File: config.mk
export PLATFORM = ihp-sg13g2
export DESIGN_NAME = alu_result_tx
export DESIGN_NICKNAME = d
export VERILOG_FILES = /design/src/rtl/alu_result_tx.sv
export SDC_FILE = /design/constraint.sdc
export NUM_CORES = 1
export LEC_CHECK = 0
export ABC_AREA = 1
export ABC_CLOCK_PERIOD_IN_PS = 1500
export BUFFER_PORTS_ARGS = -buffer_cell sg13g2_buf_2
export CAP_MARGIN = 25
export CORE_ASPECT_RATIO = 0.8
export CORE_MARGIN = 35
export CORE_UTILIZATION = 40
export DETAILED_ROUTE_END_ITERATION = 12
export PLACE_DENSITY_LB_ADDON = 0.08
export SLEW_MARGIN = 40
export SYNTH_ARGS = -nofsm -noshare
export SYNTH_HDL_FRONTEND = slang
export SYNTH_SLANG_ARGS = --single-unit
export TNS_END_PERCENT = 100
File: constraint.sdc
create_clock -name i_clk -period 1.5 [get_ports i_clk]
set_clock_uncertainty 0.15 [all_clocks]
set_input_delay 0.15 -clock i_clk [delete_from_list [all_inputs] [get_ports i_clk]]
set_output_delay 0.15 -clock i_clk [all_outputs]
set_load 0.1 [all_outputs]
File: src/rtl/alu_result_tx.sv
// alu_result_tx: snapshots ALU result/flags on i_start and sends them
// as two bytes through a start/done handshake with the TX serializer.
module alu_result_tx #(
  parameter  int NB_DATA        = 8,
  parameter  int TIMEOUT_CYCLES = 100000,
  localparam int NB_TMO         = $clog2(TIMEOUT_CYCLES + 1)
) (
  input  logic               i_clk,
  input  logic               i_reset,
  input  logic               i_start,
  input  logic [NB_DATA-1:0] i_alu_result,
  input  logic               i_alu_carry,
  input  logic               i_alu_zero,
  input  logic               i_tx_done,
  output logic               o_tx_start,
  output logic [7:0]         o_tx_data,
  output logic               o_busy,
  output logic               o_done,
  output logic               o_timeout
);

  typedef enum logic [2:0] {
    S_IDLE,
    S_SEND_RES,
    S_WAIT_RES,
    S_SEND_FLG,
    S_WAIT_FLG
  } state_t;

  localparam logic [NB_TMO-1:0] TMO_LAST =
    NB_TMO'(TIMEOUT_CYCLES - 1);

  state_t              r_state;
  state_t              w_next;
  logic [NB_DATA-1:0]  r_res;
  logic [7:0]          r_flg;
  logic [NB_TMO-1:0]   r_cnt;
  logic [NB_TMO-1:0]   w_cnt;
  logic [7:0]          r_tx_data;
  logic [7:0]          w_tx_data;
  logic                r_done;
  logic                r_timeout;
  logic                w_done;
  logic                w_timeout;
  logic                w_capture;
  logic                w_cnt_last;

  assign w_cnt_last = (r_cnt == TMO_LAST);

  always_comb begin
    w_next    = r_state;
    w_cnt     = r_cnt;
    w_tx_data = r_tx_data;
    w_done    = 1'b0;
    w_timeout = 1'b0;
    w_capture = 1'b0;
    unique case (r_state)
      S_IDLE: begin
        if (i_start) begin
          w_next    = S_SEND_RES;
          w_capture = 1'b1;
          w_tx_data = i_alu_result;
        end
      end
      S_SEND_RES: begin
        w_next = S_WAIT_RES;
        w_cnt  = '0;
      end
      S_WAIT_RES: begin
        // done on the last allowed cycle still beats the timeout
        if (i_tx_done) begin
          w_next    = S_SEND_FLG;
          w_tx_data = r_flg;
        end else if (w_cnt_last) begin
          w_next    = S_IDLE;
          w_timeout = 1'b1;
        end else begin
          w_cnt = r_cnt + NB_TMO'(1);
        end
      end
      S_SEND_FLG: begin
        w_next = S_WAIT_FLG;
        w_cnt  = '0;
      end
      S_WAIT_FLG: begin
        if (i_tx_done) begin
          w_next = S_IDLE;
          w_done = 1'b1;
        end else if (w_cnt_last) begin
          w_next    = S_IDLE;
          w_timeout = 1'b1;
        end else begin
          w_cnt = r_cnt + NB_TMO'(1);
        end
      end
      default: begin
        w_next = S_IDLE;
      end
    endcase
  end

  always_ff @(posedge i_clk) begin
    if (i_reset) begin
      r_state   <= S_IDLE;
      r_res     <= '0;
      r_flg     <= '0;
      r_cnt     <= '0;
      r_tx_data <= '0;
      r_done    <= 1'b0;
      r_timeout <= 1'b0;
    end else begin
      r_state   <= w_next;
      r_cnt     <= w_cnt;
      r_tx_data <= w_tx_data;
      r_done    <= w_done;
      r_timeout <= w_timeout;
      if (w_capture) begin
        r_res <= i_alu_result;
        r_flg <= {6'b0, i_alu_carry, i_alu_zero};
      end
    end
  end

  assign o_tx_start = (r_state == S_SEND_RES) ||
                      (r_state == S_SEND_FLG);
  assign o_tx_data  = r_tx_data;
  assign o_busy     = (r_state != S_IDLE);
  assign o_done     = r_done;
  assign o_timeout  = r_timeout;

endmodule

==> impl_metrics.py, run 1 <==
metrics = {
    "outcome": {
        "status": "finished clean",
    },
    "detailed_routing": {
        "wirelength_mm": 5.635,
        "wl_metal3_mm": 2.578,
        "dr_wl_metal4_um": 11,
        "drc_errors": 0,
        "wl_metal2_mm": 3.045,
        "ant_nets": 0,
        "num_vias": 1392,
        "drtIter0Drc": 89,
        "via_per_inst": 4.817,
        "routedWlPerCell_um": 19.50,
        "dr.pass1.iters": 4,
    },
    "grt": {
        "grt_pass1_vias": 1516,
        "grtUsageTotal": 0.03249,
        "grt_remaining_overflow": 0,
        "grt_max_degree": 9,
        "grt_pass1_wl_mm": 8.877,
        "antenna_found_initial": 0,
    },
    "place": {
        "place_ws_ns": 0.1557,
        "port_buffers": 25,
        "gp_congestion": 0.4961,
        "dp_hpwl_mm": 4.411,
    },
    "setup_path": {
        "cp_slowest_cell": "dfrbpq_1",
        "cp_data_arrival_time_ns": 1.31,
        "crit_type": "reg2reg",
        "critPathCaptureType": "flop",
        "path_buf_inv": 1,
        "crit_fanout": 4,
        "crit_path_start_kind": "flop",
        "cp.required_ns": 1.46,
        "crit_chain": "nand2_2 -> nor3_2 -> nand3_1 -> nor2b_2 -> inv_2 -> nor3_2 -> nand2_2 -> nand2_2 -> nor2b_2",
        "r2r_setup_slack_ns": 0.14,
        "slowest_delay_ns": 0.20,
        "critical_path.most_common_cell": "nand2_2",
        "cpLargestDelayFamily": "simple AND/OR/NAND/NOR gates",
    },
    "power_and_ir_drop": {
        "power_density_nw_per_um2": 522.2,
        "power_mw": 2.018,
        "seqPwrFrac": 0.608,
        "clkPwrFrac": 0.237,
        "p_comb_frac": 0.156,
        "leakage_nw": 206.9,
        "worst_ir_drop_vdd_v": 0.002502,
        "p_sw_frac": 0.2249,
        "power_switching_mw": 0.4540,
        "internal-power_mw": 1.564,
    },
    "logic_synthesis": {
        "avgSynthCellArea_sq_um": 14.83,
        "syn_area_sq_um": 2996,
        "synth.distinct_cells": 23,
        "yosysSeqAreaShare": 0.5233,
        "yosysWarnings": 1,
        "syn_inst": 202,
        "ys_ff_latch": 32,
        "synth-main-ff-cell": "dfrbpq_1",
    },
    "cts": {
        "clk_latency_ns": 0.22,
        "cts_max_level": 3,
        "hold_buffers": 12,
        "cts_tree": "done",
        "clkSlewWorstSetupHoldPaths_ns": 0.04,
        "cts_sinks": 32,
        "root_buffer": "buf_4",
        "cts_buffers": 9,
        "clk_path_buf_depth": 2,
        "postCtsSetupBuffers": 0,
        "cts-resized-gates": 0,
    },
    "finish": {
        "layout_commonest_cell": "tiehi",
        "areaGrowthSynthToFinish_pct": 29.01,
        "final-seq-area_sq_um": 1571,
        "final_cell_mix": "tiehi (32), dfrbpq_1 (30), nand2_1 (27)",
        "insertedDiodeCount": 0,
        "nNetsFinal": 298,
        "fillers": 395,
        "fin_util": 0.5577,
        "layout-drive-gt1-share": 0.2215,
        "multi_input_area_sq_um": 1252,
    },
    "run": {
        "max_cap_violations": 0,
    },
    "floorplan": {
        "die-width_um": 166.8,
        "num_rows": 19,
        "start_util": 0.4323,
        "dieArea_sq_um": 24580,
        "core_sq_um": 6929,
        "die_y_um": 147.4,
        "nWellTaps": 0,
        "pin_count": 26,
    },
    "sta": {
        "fin_crit_sh": 0.9044,
        "period_minus_slack_ns": 1.357,
        "worst_pin_slew_ns": 0.2240,
        "layout_setup_ws_ns": 0.1434,
        "hold_viol": 0,
        "setup_viol": 0,
        "rsz0062_at_grt": "false",
        "fmax_mhz": 737.1,
        "maxSlewViolCount": 0,
        "maxSlewHeadroom": 0.9106,
        "timing.hold.ws_ns": 0.1030,
        "tns_ns": 0,
        "drv_fanout": 0,
    },
    "min_path": {
        "hold_path.class": "in2reg",
    },
}
[worst register-to-register path, delay by kind of cell (launching register included)]
kind,cells,stage delay (ns)
flops,1,0.20
simple gates,8,0.84
buf+inv,1,0.06
[synthesized netlist by cell type, types with 2 or more instances]
| master | count | area (sq um) |
|---|---|---|
| inv_4 | 2 | 21.77 |
| inv_1 | 25 | 136.1 |
| a21oi_1 | 13 | 117.9 |
| nor2b_2 | 3 | 38.10 |
| nor3_2 | 4 | 65.32 |
| nand2_1 | 27 | 196.0 |
| nor3_1 | 13 | 117.9 |
| o21ai_1 | 13 | 117.9 |
| nand2b_1 | 2 | 18.14 |
| inv_2 | 2 | 14.52 |
| nor2b_1 | 7 | 63.50 |
| nand3_1 | 13 | 117.9 |
| nand2_2 | 6 | 65.32 |
| nor2_2 | 5 | 54.43 |
| nor2_1 | 28 | 203.2 |
| dfrbpq_1 | 32 | 1568 |
[area by class of cell]
cell class                      instances  share of cell area
Multi-Input combinational cell        139              0.3239
Inverter                               29             0.04554
Timing Repair Buffer                   41              0.1169
Clock buffer                           16             0.04695
Tie cell                               32             0.06009
Sequential cell                        32              0.4066
[per-stage QoR]
| stage | cells | area, sq um |
|---|---|---|
| after floorplan | 233 | 3239 |
| after global placement | 261 | 3487 |
| after detailed placement | 261 | 3487 |
| after CTS | 289 | 3865 |
| after global routing | 289 | 3865 |
| final | 289 | 3865 |
[power groups by stage]
stage | Combinational (mW) | Sequential (mW) | Clock [mW]
after floorplan | 0.130 | 1.33 | 0
after global routing | 0.338 | 1.23 | 0.531
after detailed placement | 0.297 | 1.24 | 0
final | 0.314 | 1.23 | 0.478
after CTS | 0.317 | 1.23 | 0.494
after global placement | 0.296 | 1.24 | 0
[registers in the layout, summed over array words and instances, names as in the netlist]
name and cells:
r_cnt 17, o_timeout 1, o_done 1, r_flg 2, o_tx_data 8, r_state 3
[routing by layer]
layer,part of all wire,up-vias,global-route usage
Metal4,0.0020,0,0
Metal5,0,-,0
Metal2,0.54,572,0.07523
Metal1,-,814,-
Metal3,0.46,6,0.05664
[path summary, 6_finish.rpt]
| kind | from | end | cells after the start |
|---|---|---|---|
| min | i_start | r_flg[0]$_SDFFE_PP0P_ | 4 |
| max reg2reg | r_cnt[0]$_SDFFE_PP0P_ | r_cnt[15]$_SDFFE_PP0P_ | 9 |
| max | r_cnt[0]$_SDFFE_PP0P_ | r_cnt[15]$_SDFFE_PP0P_ | 9 |
| min reg2reg | o_tx_data[2]$_SDFFE_PP0P_ | o_tx_data[2]$_SDFFE_PP0P_ | 2 |
[cells by family after synthesis]
logic type	synth area share
simple gates	0.3180
flops	0.5233
compound gates	0.09629
buf+inv	0.05996
other cells	0.002423
(Power assumes the default switching activity.)
==> inputs of run 2 (changes only) <==
--- a/config.mk
+++ b/config.mk
@@ -13,7 +13,7 @@
 export CORE_MARGIN = 35
 export CORE_UTILIZATION = 40
 export DETAILED_ROUTE_END_ITERATION = 12
-export PLACE_DENSITY_LB_ADDON = 0.08
+export PLACE_DENSITY = 0.65
 export SLEW_MARGIN = 40
 export SYNTH_ARGS = -nofsm -noshare
 export SYNTH_HDL_FRONTEND = slang
==> run 2 against run 1 <==
  * Sequential power is essentially flat
  * Die area is the same
  * Hold slack lost 0.0055 ns
  * Register-to-register slack lost 0.03 ns
  * Clock-buffer cell count is the same
  * Via count grew 2.6%
  * Power is essentially flat
  * Combinational power is essentially flat
  * Critical path depth is the same
  * Critical endpoint unchanged
  * Highest routed layer unchanged
==> impl_metrics.py, run 2 (synthesized netlist as in run 1, its figures left out) <==
metrics = {
    "finish": {
        "final_cell_mix": "tiehi (32), dfrbpq_1 (30), nand2_1 (27)",
        "insertedDiodeCount": 0,
        "areaGrowthSynthToFinish_pct": 29.74,
        "multi_input_area_sq_um": 1252,
        "nNetsFinal": 301,
        "layout-drive-gt1-share": 0.2192,
        "final-seq-area_sq_um": 1571,
        "top_register": "r_cnt",
        "fillers": 402,
        "final_cells": 292,
        "layout_commonest_cell": "tiehi",
        "largest_reg_flops": 17,
    },
    "setup_path": {
        "crit_chain": "nand2_2 -> nor3_2 -> nand3_1 -> nor2b_2 -> inv_2 -> nor3_2 -> nand2_2 -> nand2_2 -> nor2b_2",
        "path_buf_inv": 1,
        "crit_type": "reg2reg",
        "crit_fanout": 4,
        "rr_worst_depth": 9,
        "cpLargestDelayFamily": "simple AND/OR/NAND/NOR gates",
        "r2r_end": "r_cnt[15]$_SDFFE_PP0P_",
        "critPathCaptureType": "flop",
        "critical_path.most_common_cell": "nand2_2",
        "r2r-start": "r_cnt[0]$_SDFFE_PP0P_",
        "r2r_setup_slack_ns": 0.11,
        "crit_path_start_kind": "flop",
        "slowest_delay_ns": 0.21,
        "cp_slowest_cell": "dfrbpq_1",
        "cp_data_arrival_time_ns": 1.35,
        "cp.required_ns": 1.46,
    },
    "floorplan": {
        "dieArea_sq_um": 24580,
        "nWellTaps": 0,
        "pin_count": 26,
        "num_rows": 19,
        "die-width_um": 166.8,
        "core_sq_um": 6929,
        "start_util": 0.4323,
        "die_y_um": 147.4,
    },
    "detailed_routing": {
        "drc_errors": 0,
        "wirelength_mm": 5.556,
        "drtIter0Drc": 83,
        "wl_metal2_mm": 3.024,
        "dr.pass1.iters": 4,
        "num_vias": 1428,
        "top_layer_used": "Metal4",
        "dr_wl_metal4_um": 55,
        "ant_nets": 0,
        "routedWlPerCell_um": 19.03,
        "wl_metal3_mm": 2.475,
        "via_per_inst": 4.890,
    },
    "cts": {
        "root_buffer": "buf_4",
        "cts_buffers": 9,
        "clk_path_buf_depth": 2,
        "cts_sinks": 32,
        "cts_max_level": 3,
        "clk_latency_ns": 0.22,
        "clkSlewWorstSetupHoldPaths_ns": 0.04,
        "cts_tree": "done",
    },
    "run": {
        "max_cap_violations": 0,
    },
    "grt": {
        "grtUsageTotal": 0.03206,
        "grt_remaining_overflow": 0,
        "grt_pass1_vias": 1520,
        "antenna_found_initial": 0,
        "grt_pass1_wl_mm": 8.704,
        "grt_max_degree": 9,
    },
    "min_path": {
        "hold_path.class": "in2reg",
        "min_from": "i_start",
        "whs_endpoint": "r_flg[1]$_SDFFE_PP0P_",
        "hold_path_depth": 4,
    },
    "sta": {
        "rsz0062_at_grt": "false",
        "maxSlewViolCount": 0,
        "layout_setup_ws_ns": 0.1099,
        "fin_crit_sh": 0.9268,
        "setup_viol": 0,
        "hold_viol": 0,
        "drv_fanout": 0,
        "maxSlewHeadroom": 0.9111,
        "fmax_mhz": 719.4,
        "worst_pin_slew_ns": 0.2229,
        "period_minus_slack_ns": 1.390,
    },
    "power_and_ir_drop": {
        "seqPwrFrac": 0.607,
        "power_switching_mw": 0.4549,
        "p_comb_frac": 0.155,
        "p_sw_frac": 0.2253,
        "power_density_nw_per_um2": 519.6,
        "worst_ir_drop_vdd_v": 0.005069,
        "internal-power_mw": 1.564,
        "clkPwrFrac": 0.237,
        "leakage_nw": 204.0,
    },
    "outcome": {
        "status": "finished clean",
    },
    "place": {
        "port_buffers": 25,
        "gp_congestion": 0.4922,
        "place_ws_ns": 0.1067,
        "dp_hpwl_mm": 4.274,
        "dp.cells": 261,
    },
}
==> run 2: final cells by class <==
cell class              count  share of cell area
clock buffers              16             0.04669
inverters                  29             0.04528
multi-input cells         139              0.3221
flip-flops and latches     32              0.4043
tie cells                  32             0.05976
repair buffers             44              0.1218
==> run 2: how the worst max path moves through the flow <==
stage | startpoint | end | slack, ns | cells after the start
final | r_cnt[0]$_SDFFE_PP0P_ | r_cnt[15]$_SDFFE_PP0P_ | 0.11 | 9
after global routing | r_cnt[0]$_SDFFE_PP0P_ | r_cnt[16]$_SDFFE_PP0P_ | 0.02 | 9
after CTS | r_cnt[0]$_SDFFE_PP0P_ | r_cnt[4]$_SDFFE_PP0P_ | 0.09 | 9
after detailed placement | r_cnt[0]$_SDFFE_PP0P_ | r_cnt[4]$_SDFFE_PP0P_ | 0.11 | 9
after global placement | r_cnt[0]$_SDFFE_PP0P_ | r_cnt[4]$_SDFFE_PP0P_ | 0.08 | 9
after floorplan | r_state[0]$_SDFFE_PP0P_ | o_tx_data[2]$_SDFFE_PP0P_ | -0.22 | 7
==> run 2: what timing repair did <==
action	CTS	global route
endpoints found under the hold margin	15	0
setup buffers	0	3
hold buffers	12	0
setup endpoints to repair	0	4
resized for setup	0	0
==> run 2: per-layer routing <==
| metal | vias to the layer above | GRT usage |
|---|---|---|
| Metal2 | 599 | 0.07630 |
| Metal3 | 10 | 0.05427 |
| Metal5 | - | 0 |
| Metal4 | 0 | 0 |
| Metal1 | 819 | - |
==> run 2: tightest hold or removal path, cell delays in order <==
cell,delay (ns)
buf_2,0.06
nor2b_1,0.08
inv_1,0.08
a21oi_1,0.07
==> run 2: through the flow <==
stage	power (mW)	hold slack, ns	utilization	TNS, ns	area, sq um
after floorplan	1.460	0.05272	-	-2.074	3239
after global placement	1.534	0.1332	0.5033	0	3487
after detailed placement	1.536	0.1365	0.5033	0	3487
after CTS	2.041	0.08675	0.5577	0	3865
after global routing	2.096	0.09496	0.5609	0	3886
final	2.019	0.09747	0.5609	0	3886
==> run 2: power by group through the flow <==
stage          clock network (mW)  logic [mW]  registers (mW)
5_1_grt                     0.530       0.339            1.23
3_5_place_dp                    0       0.296            1.24
3_3_place_gp                    0       0.295            1.24
4_1_cts                     0.499       0.316            1.23
2_1_floorplan                   0       0.130            1.33
6_report                    0.479       0.314            1.23
==> inputs of run 3 (changes only) <==
--- a/config.mk
+++ b/config.mk
@@ -11,9 +11,9 @@
 export CAP_MARGIN = 25
 export CORE_ASPECT_RATIO = 0.8
 export CORE_MARGIN = 35
-export CORE_UTILIZATION = 40
+export CORE_UTILIZATION = 36
 export DETAILED_ROUTE_END_ITERATION = 12
-export PLACE_DENSITY = 0.65
+export PLACE_DENSITY = 0.6
 export SLEW_MARGIN = 40
 export SYNTH_ARGS = -nofsm -noshare
 export SYNTH_HDL_FRONTEND = slang
==> run 3 against run 2 <==
  * Routed wire length is 0.40% lower
  * Sequential power about the same
  * Final cell count decreased by 0.68%
  * Combinational power is essentially flat
  * Critical path type unchanged
==> impl_metrics.py, run 3 (synthesized netlist as in run 1, its figures left out) <==
metrics = {
    "floorplan": {
        "die_y_um": 151.6,
        "pin_count": 26,
        "nWellTaps": 0,
        "core_sq_um": 7693,
        "dieArea_sq_um": 26070,
        "die-width_um": 172.0,
        "num_rows": 20,
        "start_util": 0.3894,
    },
    "finish": {
        "largest_reg_flops": 17,
        "fin_util": 0.5033,
        "top_register": "r_cnt",
        "layout_commonest_cell": "tiehi",
        "layout-drive-gt1-share": 0.2207,
        "insertedDiodeCount": 0,
        "final_cell_mix": "tiehi (32), dfrbpq_1 (30), nand2_1 (27)",
        "design_area_sq_um": 3872,
        "final_cells": 290,
        "nNetsFinal": 299,
        "areaGrowthSynthToFinish_pct": 29.26,
    },
    "sta": {
        "tns_ns": 0,
        "layout_setup_ws_ns": 0.1178,
        "fin_crit_sh": 0.9215,
        "drv_fanout": 0,
        "fmax_mhz": 723.5,
        "period_minus_slack_ns": 1.382,
        "setup_viol": 0,
        "maxSlewViolCount": 0,
        "worst_pin_slew_ns": 0.2217,
        "timing.hold.ws_ns": 0.09128,
        "rsz0062_at_grt": "false",
        "hold_viol": 0,
        "maxSlewHeadroom": 0.9116,
    },
    "grt": {
        "grt_max_degree": 9,
        "grt_pass1_wl_mm": 8.769,
        "grtUsageTotal": 0.03055,
        "grt_remaining_overflow": 0,
        "antenna_found_initial": 0,
        "grt_pass1_vias": 1483,
    },
    "power_and_ir_drop": {
        "power_mw": 2.023,
        "seqPwrFrac": 0.606,
        "leakage_nw": 251.7,
        "clkPwrFrac": 0.240,
        "p_sw_frac": 0.2266,
        "power_density_nw_per_um2": 522.4,
        "power_switching_mw": 0.4583,
        "p_comb_frac": 0.154,
        "internal-power_mw": 1.564,
        "worst_ir_drop_vdd_v": 0.005873,
    },
    "setup_path": {
        "rr_worst_depth": 9,
        "crit_fanout": 4,
        "r2r_setup_slack_ns": 0.12,
        "cp_data_arrival_time_ns": 1.34,
        "crit_start": "r_cnt[0]$_SDFFE_PP0P_",
        "r2r-start": "r_cnt[0]$_SDFFE_PP0P_",
        "crit_path_start_kind": "flop",
        "cp.required_ns": 1.46,
        "r2r_end": "r_cnt[15]$_SDFFE_PP0P_",
        "critPathCaptureType": "flop",
        "crit_type": "reg2reg",
        "endpoint": "r_cnt[15]$_SDFFE_PP0P_",
    },
    "detailed_routing": {
        "wl_metal3_mm": 2.444,
        "via_per_inst": 4.976,
        "drtIter0Drc": 59,
        "drc_errors": 0,
        "routedWlPerCell_um": 19.08,
        "num_vias": 1443,
        "top_layer_used": "Metal5",
        "dr_wl_metal4_um": 25,
        "dr.pass1.iters": 4,
        "ant_nets": 0,
        "wirelength_mm": 5.534,
        "wl_metal2_mm": 3.057,
    },
    "place": {
        "gp_congestion": 0.4906,
        "dp_hpwl_mm": 4.419,
        "port_buffers": 25,
        "placed_area_sq_um": 3495,
        "place_ws_ns": 0.1245,
        "dp.cells": 262,
    },
    "cts": {
        "clkSlewWorstSetupHoldPaths_ns": 0.04,
        "root_buffer": "buf_4",
        "clk_latency_ns": 0.23,
        "cts_buffers": 9,
        "cts_max_level": 3,
        "cts-resized-gates": 0,
        "postCtsSetupBuffers": 0,
        "hold_buffers": 12,
        "cts_sinks": 32,
        "cts_tree": "done",
        "clk_path_buf_depth": 2,
    },
    "min_path": {
        "hold_path.class": "in2reg",
    },
    "run": {
        "max_cap_violations": 0,
    },
    "outcome": {
        "status": "finished clean",
    },
}
-- run 3: cell count changes in the layout (fill, tap and decap cells not counted), sizes merged --
cell / before / now
buf: 48 / 46
-- run 3: worst max-delay path, cell delays in order, from the launching register on --
cell	delay [ns]
dfrbpq_1	0.20
nand2_2	0.09
nor3_2	0.16
nand3_1	0.15
nor2b_2	0.13
inv_2	0.05
nor3_2	0.14
nand2_2	0.08
nand2_2	0.04
nor2b_2	0.09
-- run 3: power groups by stage --
| stage | Combinational, mW | Sequential, mW | Clock, mW |
|---|---|---|---|
| 2_1_floorplan | 0.130 | 1.33 | 0 |
| 3_3_place_gp | 0.296 | 1.24 | 0 |
| 3_5_place_dp | 0.297 | 1.24 | 0 |
| 4_1_cts | 0.316 | 1.23 | 0.501 |
| 5_1_grt | 0.337 | 1.23 | 0.542 |
| 6_report | 0.311 | 1.23 | 0.485 |
-- run 3: layout make-up --
class,instances,area [sq um]
fill,472,3821
sequential,32,1571
inverter,29,176.0
tie,32,232.2
clock buffer,16,181.4
multi-input combinational,139,1252
timing repair buffer,42,459.0
-- run 3: worst min-delay path by stage --
stage | from | end | slack, ns | cells past startpoint
after detailed placement | o_tx_data[6]$_SDFFE_PP0P_ | o_tx_data[6]$_SDFFE_PP0P_ | 0.14 | 2
final | i_start | r_flg[1]$_SDFFE_PP0P_ | 0.09 | 4
after global placement | o_tx_data[2]$_SDFFE_PP0P_ | o_tx_data[2]$_SDFFE_PP0P_ | 0.13 | 2
after global routing | i_start | r_flg[1]$_SDFFE_PP0P_ | 0.08 | 4
after CTS | i_start | r_flg[1]$_SDFFE_PP0P_ | 0.08 | 4
after floorplan | i_reset | r_state[1]$_SDFFE_PP0P_ | 0.05 | 1
-- run 3: routing by layer --
metal | global-route usage | vias to the layer above
Metal5 | 0 | -
Metal1 | - | 815
Metal2 | 0.06913 | 610
Metal3 | 0.05417 | 16
Metal4 | 0 | 2
